[src/rtl/alu_seq_pkg.sv]
// Shared definitions for the nibble-serial ALU sequencer.
// Contents: op codes, sequencer FSM states, and a helper that flags subtract-type ops.
// Subtract-type ops (SUB, SLT) start the carry chain at 1 so the slice computes A + ~B + 1.
package alu_seq_pkg;

  localparam logic [2:0] OP_AND = 3'b000;
  localparam logic [2:0] OP_OR  = 3'b001;
  localparam logic [2:0] OP_ADD = 3'b010;
  localparam logic [2:0] OP_SUB = 3'b110;
  localparam logic [2:0] OP_SLT = 3'b111;

  typedef enum logic [1:0] {
    IDLE = 2'd0,
    RUN  = 2'd1,
    DONE = 2'd2
  } state_t;

  function automatic logic op_is_sub(input logic [2:0] op);
    return (op == OP_SUB) || (op == OP_SLT);
  endfunction

endpackage

[src/rtl/alu_nibble_sequencer_alu4.sv]
// ALU4Bit: combinational 4-bit ALU slice (AND / OR / ADD, B optionally inverted).
// Latency: 0 cycles (purely combinational).
// Backpressure: none; the caller sequences nibbles through it.
// Ports:
//   a_i, b_i [3:0]  operand nibbles
//   op_i     [2:0]  op code; bit 2 inverts B, bits 1:0 select AND/OR/ADD/XOR
//   cin_i           carry in (used by the adder only)
//   res_o    [3:0]  result nibble
//   cout_o          adder carry out; 0 for logic ops
module ALU4Bit (
  input  logic [3:0] a_i,
  input  logic [3:0] b_i,
  input  logic [2:0] op_i,
  input  logic       cin_i,
  output logic [3:0] res_o,
  output logic       cout_o
);

  logic [3:0] b_eff;
  logic [4:0] sum;

  always_comb begin
    // SUB is A + ~B + 1: inversion here, the +1 comes in through cin_i.
    b_eff  = op_i[2] ? ~b_i : b_i;
    sum    = {1'b0, a_i} + {1'b0, b_eff} + {4'b0000, cin_i};
    res_o  = 4'h0;
    cout_o = 1'b0;
    case (op_i[1:0])
      2'b00:   res_o = a_i & b_eff;
      2'b01:   res_o = a_i | b_eff;
      2'b10: begin
        res_o  = sum[3:0];
        cout_o = sum[4];
      end
      default: res_o = a_i ^ b_eff;
    endcase
  end

endmodule

[src/rtl/alu_nibble_sequencer.sv]
// alu_nibble_sequencer: performs WIDTH-bit ALU ops by streaming operands LSB nibble first through one ALU4Bit.
// Latency: out_valid rises NIBBLES cycles after the accept edge; min issue interval NIBBLES+2 cycles.
// Backpressure: in_ready only in IDLE; result held in DONE until out_ready, then returns to IDLE.
// Optional feature macro: ALU_SEQ_OVERFLOW_EN (adds out_ovf and a signed-correct SLT).
// Ports:
//   clk, rst                     clock, async active-high reset
//   in_valid/in_ready            request handshake; in_op, in_a, in_b latched on accept
//   out_valid/out_ready          result handshake; out_result, out_cout (and out_ovf) stable while waiting
module alu_nibble_sequencer
  import alu_seq_pkg::*;
#(
  parameter int WIDTH = 16
) (
  input  logic             clk,
  input  logic             rst,
  input  logic             in_valid,
  output logic             in_ready,
  input  logic [2:0]       in_op,
  input  logic [WIDTH-1:0] in_a,
  input  logic [WIDTH-1:0] in_b,
  output logic             out_valid,
  input  logic             out_ready,
  output logic [WIDTH-1:0] out_result,
  output logic             out_cout
`ifdef ALU_SEQ_OVERFLOW_EN
  ,
  output logic             out_ovf
`endif
);

  localparam int NIBBLES = WIDTH / 4;
  localparam int CNT_W   = (NIBBLES > 1) ? $clog2(NIBBLES) : 1;
  localparam logic [CNT_W-1:0] LAST_CNT = CNT_W'(NIBBLES - 1);

  generate
    if ((WIDTH % 4) != 0 || WIDTH < 4) begin : g_bad_width
      $error("alu_nibble_sequencer: WIDTH must be a multiple of 4 and >= 4");
    end
  endgenerate

  state_t           state_q, state_d;
  logic [CNT_W-1:0] cnt_q, cnt_d;
  logic [WIDTH-1:0] a_sh_q, a_sh_d;
  logic [WIDTH-1:0] b_sh_q, b_sh_d;
  logic [2:0]       op_q, op_d;
  logic             carry_q, carry_d;
  logic [WIDTH-1:0] res_q, res_d;
  logic             cout_q, cout_d;
`ifdef ALU_SEQ_OVERFLOW_EN
  logic             ovf_q, ovf_d;
  logic             ovf_calc;
`endif

  logic [2:0]       slice_op;
  logic [3:0]       slice_res;
  logic             slice_cout;
  logic [WIDTH-1:0] res_shift;
  logic             lt;

  // The slice has no SLT; a compare is a subtract whose sign is inspected afterwards.
  assign slice_op = (op_q == OP_SLT) ? OP_SUB : op_q;

  ALU4Bit u_alu4 (
    .a_i   (a_sh_q[3:0]),
    .b_i   (b_sh_q[3:0]),
    .op_i  (slice_op),
    .cin_i (carry_q),
    .res_o (slice_res),
    .cout_o(slice_cout)
  );

  // New nibble enters at the MSB end so after NIBBLES steps the word is in order.
  generate
    if (WIDTH == 4) begin : g_res_one
      assign res_shift = slice_res;
    end else begin : g_res_many
      assign res_shift = {slice_res, res_q[WIDTH-1:4]};
    end
  endgenerate

  // On the last RUN cycle a_sh_q[3]/b_sh_q[3] are the operand sign bits.
`ifdef ALU_SEQ_OVERFLOW_EN
  assign ovf_calc = (a_sh_q[3] == (b_sh_q[3] ^ op_is_sub(op_q))) && (slice_res[3] != a_sh_q[3]);
  assign lt       = slice_res[3] ^ ovf_calc;
`else
  // Sign of A-B only: gives the wrong answer when the subtraction overflows.
  assign lt       = slice_res[3];
`endif

  always_comb begin
    state_d = state_q;
    cnt_d   = cnt_q;
    a_sh_d  = a_sh_q;
    b_sh_d  = b_sh_q;
    op_d    = op_q;
    carry_d = carry_q;
    res_d   = res_q;
    cout_d  = cout_q;
`ifdef ALU_SEQ_OVERFLOW_EN
    ovf_d   = ovf_q;
`endif

    case (state_q)
      IDLE: begin
        if (in_valid) begin
          state_d = RUN;
          cnt_d   = '0;
          a_sh_d  = in_a;
          b_sh_d  = in_b;
          op_d    = in_op;
          carry_d = op_is_sub(in_op);
        end
      end
      RUN: begin
        a_sh_d  = a_sh_q >> 4;
        b_sh_d  = b_sh_q >> 4;
        carry_d = slice_cout;
        res_d   = res_shift;
        cnt_d   = cnt_q + 1'b1;
        if (cnt_q == LAST_CNT) begin
          state_d = DONE;
          cout_d  = 1'b0;
`ifdef ALU_SEQ_OVERFLOW_EN
          ovf_d   = 1'b0;
`endif
          case (op_q)
            OP_ADD, OP_SUB: begin
              cout_d = slice_cout;
`ifdef ALU_SEQ_OVERFLOW_EN
              ovf_d  = ovf_calc;
`endif
            end
            OP_SLT: begin
              res_d = WIDTH'(lt);
`ifdef ALU_SEQ_OVERFLOW_EN
              ovf_d = ovf_calc;
`endif
            end
            default: ;
          endcase
        end
      end
      DONE: begin
        if (out_ready) state_d = IDLE;
      end
      default: state_d = IDLE;
    endcase
  end

  always_ff @(posedge clk or posedge rst) begin
    if (rst) begin
      state_q <= IDLE;
      cnt_q   <= '0;
      a_sh_q  <= '0;
      b_sh_q  <= '0;
      op_q    <= OP_AND;
      carry_q <= 1'b0;
      res_q   <= '0;
      cout_q  <= 1'b0;
`ifdef ALU_SEQ_OVERFLOW_EN
      ovf_q   <= 1'b0;
`endif
    end else begin
      state_q <= state_d;
      cnt_q   <= cnt_d;
      a_sh_q  <= a_sh_d;
      b_sh_q  <= b_sh_d;
      op_q    <= op_d;
      carry_q <= carry_d;
      res_q   <= res_d;
      cout_q  <= cout_d;
`ifdef ALU_SEQ_OVERFLOW_EN
      ovf_q   <= ovf_d;
`endif
    end
  end

  assign in_ready   = (state_q == IDLE);
  assign out_valid  = (state_q == DONE);
  assign out_result = res_q;
  assign out_cout   = cout_q;
`ifdef ALU_SEQ_OVERFLOW_EN
  assign out_ovf    = ovf_q;
`endif

endmodule

[config.mk]
export PLATFORM = ihp-sg13g2
export DESIGN_NAME = alu_nibble_sequencer
export DESIGN_NICKNAME = d
export VERILOG_FILES = /design/src/rtl/alu_seq_pkg.sv /design/src/rtl/alu_nibble_sequencer_alu4.sv /design/src/rtl/alu_nibble_sequencer.sv
export SDC_FILE = /design/constraint.sdc
export NUM_CORES = 1
export LEC_CHECK = 0
export BUFFER_PORTS_ARGS = -buffer_cell sg13g2_buf_2
export CORE_MARGIN = 20
export CORE_UTILIZATION = 54
export DETAILED_ROUTE_END_ITERATION = 8
export PLACE_DENSITY = 0.77
export SLEW_MARGIN = 20
export SYNTH_ARGS = -nofsm -noshare
export SYNTH_HDL_FRONTEND = slang
export SYNTH_HIERARCHICAL = 1
export SYNTH_SLANG_ARGS = --single-unit
[constraint.sdc]
create_clock -name clk -period 1.8 [get_ports clk]
set_clock_uncertainty 0.2 [all_clocks]
set_input_delay 0.09 -clock clk [delete_from_list [all_inputs] [get_ports clk]]
set_output_delay 0.09 -clock clk [all_outputs]
set_load 0.005 [all_outputs]
# Word-level counts from Yosys, hierarchy flattened
# Cells that the tools add are included.
# word_totals
regBits,57
latch_bits,0
ramBits,0
mem_bits_ro,0
in_bits,39
out_inout_bits,19
elab_cells,56
mem_count,0
# op_classes
addsub,3
n_mul,0
div_mod_pow,0
order_cmp,0
n_eq_ne,13
n_shift,0
muxes,19
bitwise_logic,4
n_reduce_logical,9
# op_table
cell,count
16-bit two-way mux,4
16-bit case mux with 2 select lines,2
"3-bit == test, second input constant",4
4-bit case mux with 3 select lines,1
2-bit two-way mux,4
"2-bit == test, second input constant",3
2-bit case mux with 3 select lines,1
2-bit AND reduction,3
4-bit by 4-bit adder with 5-bit output,1
5-bit by 1-bit adder with 5-bit output,1
4-bit AND,1
"2-bit by 1-bit == test with 1-bit output, second input constant",2
2-bit logical NOT,2
4-bit two-way mux,1
"2-bit inequality test, second input constant",2
4-bit inverter,1
4-bit bitwise OR,1
2-bit case mux with 2 select lines,1
4-bit XOR,1
"3-bit by 2-bit == test with 1-bit output, second input constant",1
1-bit two-way mux,3
3-bit two-way mux,1
3-bit AND reduction,1
"2-bit by 1-bit adder with 2-bit output, second input constant",1
other kinds (5),5

# Logic depth before layout (Yosys ltp)
# Gate-level depths: netlist of run 1.
# logic_depth
depth_word,8
ltp_mapped,12
mapped_depth_nobuf,11

# Cells and area by module
# The synthesis of run 1 kept the hierarchy.
# modules_own_cells
module,n_inst,cells_per_inst,area_each_um2,seq_area_each_um2
alu_nibble_sequencer,1,225,4947.8,2792.4
ALU4Bit,1,61,606.0,0.0

# Least setup slack after synthesis of run 1
# No wires, ideal clock.
# synth_timing
path_type,reg2reg
start,register op_q[2]
end,"register res_q[0], in the netlist out_result[0]"
setup_ns,0.125
t_arrival_ns,1.149
t_required_ns,1.475
path_slack_ns,0.325
path_stages_with_launch,10
cell_sequence,dfrbpq_1 xor2_1 a21oi_2 o21ai_1 o21ai_1 nand2_2 mux2_1 and2_1 a21oi_1 a22oi_1
# synth_via
elab_chain_len,8
word_cells_on_any_way,14
# synth_lines
element,line_no,text
from (decl),alu_nibble_sequencer.sv:45,"logic [2:0] op_q, op_d;"
from (signal assigned),alu_nibble_sequencer.sv:168,op_q <= op_d;
3-bit == test,alu_nibble_sequencer.sv:61,assign slice_op = (op_q == OP_SLT) ? OP_SUB : op_q;
3-bit two-way mux (*),alu_nibble_sequencer.sv:61,
4-bit two-way mux,alu_nibble_sequencer_alu4.sv:24,b_eff = op_i[2] ? ~b_i : b_i;
4-bit by 4-bit adder with 5-bit output,alu_nibble_sequencer_alu4.sv:25,"sum = {1'b0, a_i} + {1'b0, b_eff} + {4'b0000, cin_i};"
5-bit by 1-bit adder with 5-bit output,alu_nibble_sequencer_alu4.sv:25,
4-bit case mux with 3 select lines (*),alu_nibble_sequencer_alu4.sv:28,case (op_i[1:0])
named net slice_res[3],alu_nibble_sequencer.sv:55,logic [3:0] slice_res;
16-bit two-way mux (*),alu_nibble_sequencer.sv:126,case (op_q)
16-bit two-way mux (*),alu_nibble_sequencer.sv:120,if (cnt_q == LAST_CNT) begin
to (signal assigned),alu_nibble_sequencer.sv:170,res_q <= res_d;
to (decl),alu_nibble_sequencer.sv:47,"logic [WIDTH-1:0] res_q, res_d;"
# The timed path passes the listed nets; every way through them passes the cells marked *.
# A chain may end at the register's enable or synchronous reset.

# Final worst setup path of run 1
# Same ends and word-level chain as after synthesis.

==> results of run 1 <==
## state kept, by name (all words and copies together) (netlist names)
name        cells
a_sh_q         16
b_sh_q         16
carry_q         1
cnt_q           2
op_q            3
out_cout        1
out_result     16
state_q         2
## through the flow
step / hold slack [ns] / worst slack, ns / std cells / area [um^2]
3_3_place_gp: 0.0536 / 0.279 / 361 / 5980
3_5_place_dp: 0.0570 / 0.230 / 363 / 5990
5_1_grt: 0.105 / 0.0766 / 433 / 7170
4_1_cts: 0.0851 / 0.216 / 433 / 7170
2_1_floorplan: -0.0112 / 0.303 / 286 / 5550
6_report: 0.0845 / 0.209 / 433 / 7170
## metal layers
layer   GRT usage [%]  vias to the layer above
Metal2           22.7                     1164
Metal4          0.190                        0
Metal1              -                     1321
Metal5              0                        -
Metal3           10.4                       42
## layout make-up
| type | instances | area share, % |
|---|---|---|
| repair buffers | 137 | 21.1 |
| inverters | 17 | 1.29 |
| clock inverters | 7 | 0.531 |
| flip-flops and latches | 57 | 38.9 |
| multi-input cells | 198 | 32.7 |
| clock buffers | 17 | 5.46 |
## power by group through the flow
stage | clock [W] | combinational, W | sequential [W]
2_1_floorplan | 0 | 0.00197 | 0.00278
3_3_place_gp | 0 | 0.00212 | 0.00284
3_5_place_dp | 0 | 0.00218 | 0.00286
4_1_cts | 0.00106 | 0.00229 | 0.00285
5_1_grt | 0.00111 | 0.00252 | 0.00289
6_report | 0.00105 | 0.00230 | 0.00284
## critical path, stage by stage, from the launching register on
cell	delay [ns]
dfrbpq_1	0.23
buf_1	0.13
nor2b_1	0.07
a22oi_1	0.08
o21ai_1	0.22
o21ai_1	0.11
nand2_2	0.06
mux2_1	0.16
and2_1	0.07
a21oi_1	0.08
a22oi_1	0.06
## how the worst min path moves through the flow
stage | depth (start not counted) | start | slack [ns] | to
final | 2 | out_result[3]$_DFFE_PP0P_ | 0.08 | out_result[3]$_DFFE_PP0P_
after global placement | 3 | in_a[12] | 0.05 | a_sh_q[12]$_DFFE_PP0P_
after detailed placement | 3 | in_a[13] | 0.06 | a_sh_q[13]$_DFFE_PP0P_
after CTS | 2 | out_result[1]$_DFFE_PP0P_ | 0.09 | out_result[1]$_DFFE_PP0P_
after floorplan | 2 | in_a[12] | -0.01 | a_sh_q[12]$_DFFE_PP0P_
after global routing | 2 | out_result[2]$_DFFE_PP0P_ | 0.10 | out_result[2]$_DFFE_PP0P_
## logic make-up after synthesis
| group | after synthesis | share of synthesized area, % |
|---|---|---|
| DFF | 57 | 50.3 |
| and+or+nand+nor | 81 | 12.6 |
| muxes | 56 | 18.4 |
| xor gates and xnor gates | 7 | 1.83 |
| AOI/OAI and AO/OA | 54 | 9.34 |
| buffers and inverters | 31 | 7.55 |
## cell usage after synthesis, types with 2 or more instances
library cell | instances | area (um^2)
buf_16 | 3 | 136
xnor2_1 | 2 | 29.0
nand3_1 | 11 | 99.8
buf_8 | 6 | 142
and2_1 | 5 | 45.4
mux2_2 | 4 | 79.8
nor2b_1 | 3 | 27.2
a22oi_1 | 2 | 21.7
xor2_1 | 5 | 72.6
nand2_1 | 37 | 269
dfrbpq_1 | 57 | 2790
inv_1 | 17 | 92.5
buf_2 | 3 | 27.2
nand2b_1 | 4 | 36.3
a21o_1 | 4 | 50.8
nor3_1 | 3 | 27.2
or2_1 | 2 | 18.1
a21oi_1 | 12 | 109
nor2_2 | 3 | 32.7
nand2_2 | 2 | 21.8
and3_1 | 2 | 25.4
o21ai_1 | 34 | 308
nor2_1 | 4 | 29.0
mux2_1 | 52 | 943
==> flow_summary.yaml, run 1 <==
yosys:
  yosysWarnings: 4
  ys_seq_elements: 57
  synth.distinct_cells: 33
  avgSynthCellArea_um2: 19.4
  synth_area_mm2: 0.00555
  synth-seq-area-share_pct: 50.3
  syn_nets: 325
  synthCells: 286
  synth_ff_type: "dfrbpq_1"
worst_setup_path:
  r2r_end: "out_result[0]$_DFFE_PP0P_"
  r2r_start: "op_q[2]$_DFFE_PP0P_"
  cp_max_fo: 7
  crit_path_start: "op_q[2]$_DFFE_PP0P_"
  r2r_cells: 10
  crit_type: "reg -> reg"
  critPathCaptureType: "flip-flop"
  worst-r2r-setup-slack_ns: 0.21
  required_ns: 1.81
  start_kind: "flip-flop"
  crit_end: "out_result[0]$_DFFE_PP0P_"
  critPathArrivalTime_ns: 1.60
grt:
  grt_pass1_wl_mm: 17.3
  grt_pass1_vias: 2625
  antenna_found_initial: 0
  grt_remaining_overflow: 0
  track_usage_pct: 7.92
  grt_max_degree: 17
drt:
  wl_per_cell_um: 25.3
  dr.max_layer_used: "Metal4"
  drcViolationCount: 0
  viasPerCell: 5.84
  postRouteAntennaNets: 0
  wl_metal4_um: 239
  wirelength_mm: 11.0
  dr.pass1.iters: 4
  metal3_length_mm: 4.13
  routedLengthmetal2_mm: 6.60
  vias: 2527
  drtIter0Drc: 121
final_layout:
  diodes: 0
  multi_input_area_mm2: 0.00234
  layout-drive-gt1-share_pct: 20.1
  nets: 467
  fillers: 412
  register_area_mm2: 0.00279
  fin_util_pct: 72.4
  layout_common_cells: "58 x buf_2, 57 x dfrbpq_1, 52 x mux2_1"
  syn_to_final_growth_pct: 29.2
  layout_commonest_cell: "buf_2"
flow_run:
  maxCapViolCount: 0
timing:
  period_needed_ns: 1.59
  hold_viol_final: 0
  finalCritPeriodShare_pct: 88.4
  rsz0062_at_grt: "no"
  fmax_mhz: 629
  worstMarginPinSlew_ns: 0.241
  drv_slew: 0
  setup_violations: 0
  timing.setup.tns_ns: 0
  maxSlewHeadroom_pct: 90.4
  drv_fanout: 1
pwr:
  p_seq_share_pct: 45.9
  switchingPower_w: 0.00172
  p_sw_share_pct: 27.7
  vdd_drop_max_uv: 8350
  clkPwrFrac_pct: 16.9
  p_leak_nw: 236
  pwr_density_cell_mw_per_mm2: 863
  p_comb_share_pct: 37.2
  intPower_w: 0.00448
  total_power_w: 0.00619
placement:
  hpwlAfterDp_mm: 7.40
  port_buffers: 57
  gp_congestion: 0.508
hold_path:
  hold_class: "reg -> reg"
floorplanning:
  start_util_pct: 56.1
  core_area_mm2: 0.00991
  io_pins: 58
  fp.dieH_um: 141
  fp-row-count: 26
  die_w_um: 141
  die_area_mm2: 0.0200
  tap_cells: 0
clock_tree:
  cts_max_path_buffers: 2
  htree_levels: 4
  cts_sinks: 57
  cts_made_buffers: 17
  holdBufCountCts: 46
  tritoncts: "built"
  postCtsSetupRepairBufs: 0
  cts_resized: 0
  clk_latency_ns: 0.33
  clockRootBuffer: "buf_4"
  clk_pin_slew_ns: 0.03
outcome:
  violations: "max-fanout violations"
  status: "finished with violations"
Note: power is estimated with default switching activity, not from simulation.
==> inputs of run 2 (changes only) <==
--- a/config.mk
+++ b/config.mk
@@ -5,6 +5,7 @@
 export SDC_FILE = /design/constraint.sdc
 export NUM_CORES = 1
 export LEC_CHECK = 0
+export ABC_AREA = 1
 export BUFFER_PORTS_ARGS = -buffer_cell sg13g2_buf_2
 export CORE_MARGIN = 20
 export CORE_UTILIZATION = 54
==> run 2 against run 1 <==
Against the previous run: the flow still finishes with violations (max-fanout violations); largest cell class unchanged; sequential power decreased by 2%; non-clock buffer count is 3 lower; setup slack worse by 0.10 ns; clock power barely moved; critical path type unchanged; die area fell by 4.6%; clock-buffer cell count unchanged; total power down 4.9%.
==> flow_summary.yaml, run 2 <==
timing:
  drv_fanout: 1
  timing.setup.tns_ns: 0
  fmax_mhz: 590
  worstMarginPinSlew_ns: 0.221
  drv_slew: 0
  rsz0062_at_grt: "no"
  period_needed_ns: 1.69
  hold_slack_ns: 0.0914
  finalCritPeriodShare_pct: 94.1
  maxSlewHeadroom_pct: 91.2
  hold_viol_final: 0
  setup_violations: 0
drt:
  drtIter0Drc: 135
  dr.max_layer_used: "Metal4"
  viasPerCell: 5.49
  dr.pass1.iters: 5
  wl_metal4_um: 264
  drcViolationCount: 0
  metal3_length_mm: 4.04
  wirelength_mm: 9.95
  routedLengthmetal2_mm: 5.65
  postRouteAntennaNets: 0
  vias: 2602
  wl_per_cell_um: 21.0
yosys:
  synth_area_leaders: "dfrbpq_1 54%, o21ai_1 8.7%, a21oi_1 6.6%"
  synthCells: 332
  syn_nets: 371
  synth-seq-area-share_pct: 53.7
  ys_seq_elements: 57
  yosysWarnings: 4
  synth_ff_type: "dfrbpq_1"
  avgSynthCellArea_um2: 15.7
  synth_area_leader_cell: "dfrbpq_1"
  synth_commonest_cells: "57 x dfrbpq_1, 50 x o21ai_1, 45 x nor2_1, 44 x inv_1, 38 x a21oi_1"
  yosysMostFrequentCell: "dfrbpq_1"
  synth_top_area_share_pct: 53.7
  synth_area_mm2: 0.00520
  synth.distinct_cells: 21
hold_path:
  hp-start: "out_result[0]$_DFFE_PP0P_"
  hold_path_end: "out_result[0]$_DFFE_PP0P_"
  holdPathStages: 2
  hold_class: "reg -> reg"
final_layout:
  register_area_mm2: 0.00279
  layout_commonest_cell: "buf_2"
  syn_to_final_growth_pct: 31.5
  fillers: 412
  layout_common_cells: "59 x buf_2, 57 x dfrbpq_1, 51 x inv_1"
  diodes: 0
  multi_input_area_mm2: 0.00188
  layout-drive-gt1-share_pct: 18.4
  nets: 508
clock_tree:
  cts_sinks: 57
  holdBufCountCts: 43
  tritoncts: "built"
  postCtsSetupRepairBufs: 0
  htree_levels: 4
  clk_latency_ns: 0.33
  cts_made_buffers: 17
  clockRootBuffer: "buf_4"
  cts_max_path_buffers: 2
  cts_resized: 0
  clk_pin_slew_ns: 0.03
floorplanning:
  tap_cells: 0
  fp.dieH_um: 138
  io_pins: 58
  start_util_pct: 56.2
  die_area_mm2: 0.0191
  die_w_um: 138
  fp-row-count: 25
  core_area_mm2: 0.00925
worst_setup_path:
  required_ns: 1.81
  critPathCaptureType: "flip-flop"
  r2r_cells: 6
  path_cells: "nor2_1 > nand2_2 > nor2_1 > dlygate4sd3_1 > a21oi_1 > dlygate4sd3_1"
  crit_type: "reg -> reg"
  critPathArrivalTime_ns: 1.71
  crit_path_top_delay_cell: "dlygate4sd3_1"
  cp_max_fo: 8
  worst-r2r-setup-slack_ns: 0.11
  slowest_delay_ns: 0.39
  r2r_end: "op_q[0]$_DFFE_PP0P_"
  path_buf_inv: 2
  r2r_start: "state_q[0]$_DFFE_PP0P_"
  path_delay_family: "buffers and inverters"
  start_kind: "flip-flop"
grt:
  grt_max_degree: 17
  antenna_found_initial: 0
  track_usage_pct: 7.52
  grt_remaining_overflow: 0
  grt_pass1_wl_mm: 16.1
  grt_pass1_vias: 2641
placement:
  port_buffers: 57
  hpwlAfterDp_mm: 7.17
  gp_congestion: 0.531
outcome:
  status: "finished with violations"
  violations: "max-fanout violations"
pwr:
  total_power_w: 0.00589
  pwr_density_cell_mw_per_mm2: 861
  p_leak_nw: 205
  vdd_drop_max_uv: 10000
flow_run:
  maxCapViolCount: 0
## run 2: changes by cell type after synthesis, moves of 9 or more
cell,change
nand2_1,-19
mux2_1,-52
nand2b_1,+13
inv_1,+27
nor2_1,+41
o21ai_1,+16
a21oi_1,+26
nand3_1,+9
## run 2: worst max-delay path by stage
stage / from / endpoint / cells after the start
2_1_floorplan: rst / a_sh_q[0]$_DFFE_PP0P_ / 1
5_1_grt: state_q[0]$_DFFE_PP0P_ / op_q[0]$_DFFE_PP0P_ / 6
6_report: state_q[0]$_DFFE_PP0P_ / op_q[0]$_DFFE_PP0P_ / 6
3_5_place_dp: op_q[2]$_DFFE_PP0P_ / out_cout$_DFFE_PP0P_ / 9
4_1_cts: state_q[0]$_DFFE_PP0P_ / op_q[0]$_DFFE_PP0P_ / 6
3_3_place_gp: op_q[2]$_DFFE_PP0P_ / out_result[0]$_DFFE_PP0P_ / 12
## run 2: layout make-up
class / count / area share [%]
flip-flops and latches: 57 / 40.8
multi-input cells: 212 / 27.5
repair buffers: 134 / 21.5
clock buffers: 17 / 5.73
inverters: 47 / 3.82
clock inverters: 7 / 0.557
## run 2: worst reg2reg max path, delay by kind of cell (launching register included)
kind	cells	stage delay (ns)
compound gates	1	0.04
buf+inv	2	0.78
flops	1	0.20
simple gates	3	0.36
## run 2: report_power, final
group	switching, W	internal, W
Clock	0.000371	0.000680
Combinational	0.00121	0.000852
Sequential	0.000218	0.00256
Total	0.00180	0.00409
## run 2: metal layers
layer | up-vias | global-route usage, %
Metal2 | 1141 | 20.4
Metal4 | 0 | 0.0485
Metal5 | - | 0
Metal3 | 62 | 10.9
Metal1 | 1399 | -
## run 2: logic make-up (layout without fill, tap and decap cells)
kind of cell,Yosys count,after routing,synth area share (%)
compound gates,93,93,16.5
xor+xnor,9,9,2.51
buf+inv,63,205,10.1
flops,57,57,53.7
simple gates,110,110,17.2
## run 2: per-stage QoR
step / std cells / instance area [um^2] / setup slack, ns / utilization, %
6_report: 474 / 6840 / 0.106 / 73.9
5_1_grt: 474 / 6840 / 0.0248 / 73.9
4_1_cts: 474 / 6840 / 0.166 / 73.9
3_5_place_dp: 407 / 5700 / 0.213 / 61.6
3_3_place_gp: 407 / 5700 / 0.310 / 61.6
2_1_floorplan: 332 / 5200 / 0.303 / -
==> inputs of run 3 (changes only) <==
--- a/config.mk
+++ b/config.mk
@@ -8,9 +8,9 @@
 export ABC_AREA = 1
 export BUFFER_PORTS_ARGS = -buffer_cell sg13g2_buf_2
 export CORE_MARGIN = 20
-export CORE_UTILIZATION = 54
+export CORE_UTILIZATION = 56
 export DETAILED_ROUTE_END_ITERATION = 8
-export PLACE_DENSITY = 0.77
+export PLACE_DENSITY = 0.8
 export SLEW_MARGIN = 20
 export SYNTH_ARGS = -nofsm -noshare
 export SYNTH_HDL_FRONTEND = slang
==> run 3 against run 2 <==
Against the previous run: the flow still finishes with violations (max-fanout violations); wire length up 14%; largest power group unchanged; die area down 2.5%; total power up 1.4%; utilization up 5.2 points; global-route usage up 1.3 points; clock-buffer cell count unchanged; sequential power about the same.
==> flow_summary.yaml, run 3 (synthesized netlist as in run 2, its figures left out) <==
pwr:
  p_leak_nw: 176
  vdd_drop_max_uv: 8250
  pwr_density_cell_mw_per_mm2: 868
worst_setup_path:
  crit_type: "reg -> reg"
  path_delay_family: "buffers and inverters"
  cp_max_fo: 7
  path_buf_inv: 2
  start_kind: "flip-flop"
  path_cells: "nor2_1 > nand2_2 > nor2_1 > dlygate4sd3_1 > a21oi_1 > dlygate4sd3_1"
  critPathArrivalTime_ns: 1.73
  required_ns: 1.81
  slowest_delay_ns: 0.39
  crit_path_top_delay_cell: "dlygate4sd3_1"
  critPathCaptureType: "flip-flop"
floorplanning:
  tap_cells: 0
  core_area_mm2: 0.00871
  die_area_mm2: 0.0186
  fp-row-count: 24
  io_pins: 58
  fp.dieH_um: 136
  die_w_um: 136
  start_util_pct: 59.7
drt:
  wirelength_mm: 11.3
  drtIter0Drc: 207
  metal3_length_mm: 4.42
  wl_metal4_um: 591
  dr.max_layer_used: "Metal4"
  postRouteAntennaNets: 0
  viasPerCell: 5.82
  drcViolationCount: 0
  wl_per_cell_um: 23.5
  vias: 2799
  dr.pass1.iters: 4
  routedLengthmetal2_mm: 6.31
clock_tree:
  cts_made_buffers: 17
  tritoncts: "built"
  clk_latency_ns: 0.33
  cts_sinks: 57
  clk_pin_slew_ns: 0.03
  htree_levels: 4
  cts_resized: 0
  cts_max_path_buffers: 2
  clockRootBuffer: "buf_4"
grt:
  grt_remaining_overflow: 0
  antenna_found_initial: 0
  grt_max_degree: 17
  grt_pass1_vias: 2736
  track_usage_pct: 8.78
  grt_pass1_wl_mm: 17.7
placement:
  dp_slack_ns: 0.252
  gp_congestion: 0.547
  hpwlAfterDp_mm: 7.32
  place_area_mm2: 0.00571
  port_buffers: 57
timing:
  drv_slew: 0
  period_needed_ns: 1.71
  finalCritPeriodShare_pct: 95.1
  worstMarginPinSlew_ns: 0.238
  setup_violations: 0
  maxSlewHeadroom_pct: 90.5
  hold_slack_ns: 0.0949
  worst_slack_ns: 0.0875
  fmax_mhz: 584
  hold_viol_final: 0
  drv_fanout: 1
hold_path:
  hold_class: "reg -> reg"
final_layout:
  layout_commonest_cell: "buf_2"
  layout.cell_area.non_filler_mm2: 0.00689
  layout_common_cells: "58 x buf_2, 57 x dfrbpq_1, 51 x inv_1"
  syn_to_final_growth_pct: 32.5
  multi_input_area_mm2: 0.00188
  register_area_mm2: 0.00279
  fin_util_pct: 79.1
  fillers: 328
  layout-drive-gt1-share_pct: 17.9
  nets: 515
  diodes: 0
outcome:
  violations: "max-fanout violations"
  status: "finished with violations"
flow_run:
  maxCapViolCount: 0
run 3: cell count changes in the layout (fill, tap and decap cells not counted), sizes merged:
cell | previous run | this run
buf | 108 | 115
run 3: worst paths after layout:
kind	startpoint	endpoint	slack [ns]	depth (start not counted)
max	state_q[0]$_DFFE_PP0P_	op_q[0]$_DFFE_PP0P_	0.09	6
min	out_result[1]$_DFFE_PP0P_	out_result[1]$_DFFE_PP0P_	0.09	2
max reg2reg	state_q[0]$_DFFE_PP0P_	op_q[0]$_DFFE_PP0P_	0.09	6
min reg2reg	out_result[1]$_DFFE_PP0P_	out_result[1]$_DFFE_PP0P_	0.09	2
max in group asynchronous	rst	b_sh_q[1]$_DFFE_PP0P_	0.70	5
min in group asynchronous	rst	a_sh_q[14]$_DFFE_PP0P_	0.18	3
run 3: metal layers:
metal / up-vias / track usage, %
Metal5: - / 0
Metal4: 0 / 0.464
Metal3: 98 / 12.0
Metal2: 1293 / 24.2
Metal1: 1408 / -
run 3: worst register-to-register path, stage by stage (launching register included):
cell	delay, ns
dfrbpq_1	0.21
nor2_1	0.13
nand2_2	0.14
nor2_1	0.10
dlygate4sd3_1	0.39
a21oi_1	0.04
dlygate4sd3_1	0.39
run 3: what timing repair did:
item,in CTS,in global routing
endpoints found under the setup margin,0,1
hold buffers,43,0
endpoints found under the hold margin,41,0
setup buffers,0,6
run 3: final cells by class:
class / count / area share (%)
clock buffer: 17 / 5.69
clock inverter: 7 / 0.553
inverter: 47 / 3.79
multi-input combinational: 212 / 27.4
sequential: 57 / 40.6
timing repair buffer: 141 / 22.1
run 3: metrics by stage:
step	std cells	TNS, ns	power, W
floorplan	332	0	0.00434
finish	481	0	0.00597
global route	481	-0.0102	0.00633
global placement	408	0	0.00462
detailed placement	408	0	0.00471
CTS	475	0	0.00588
run 3: report_power, final:
part           internal [W]  switching [W]
registers           0.00256       0.000235
clock network      0.000679       0.000380
logic              0.000853        0.00126
total               0.00409        0.00188
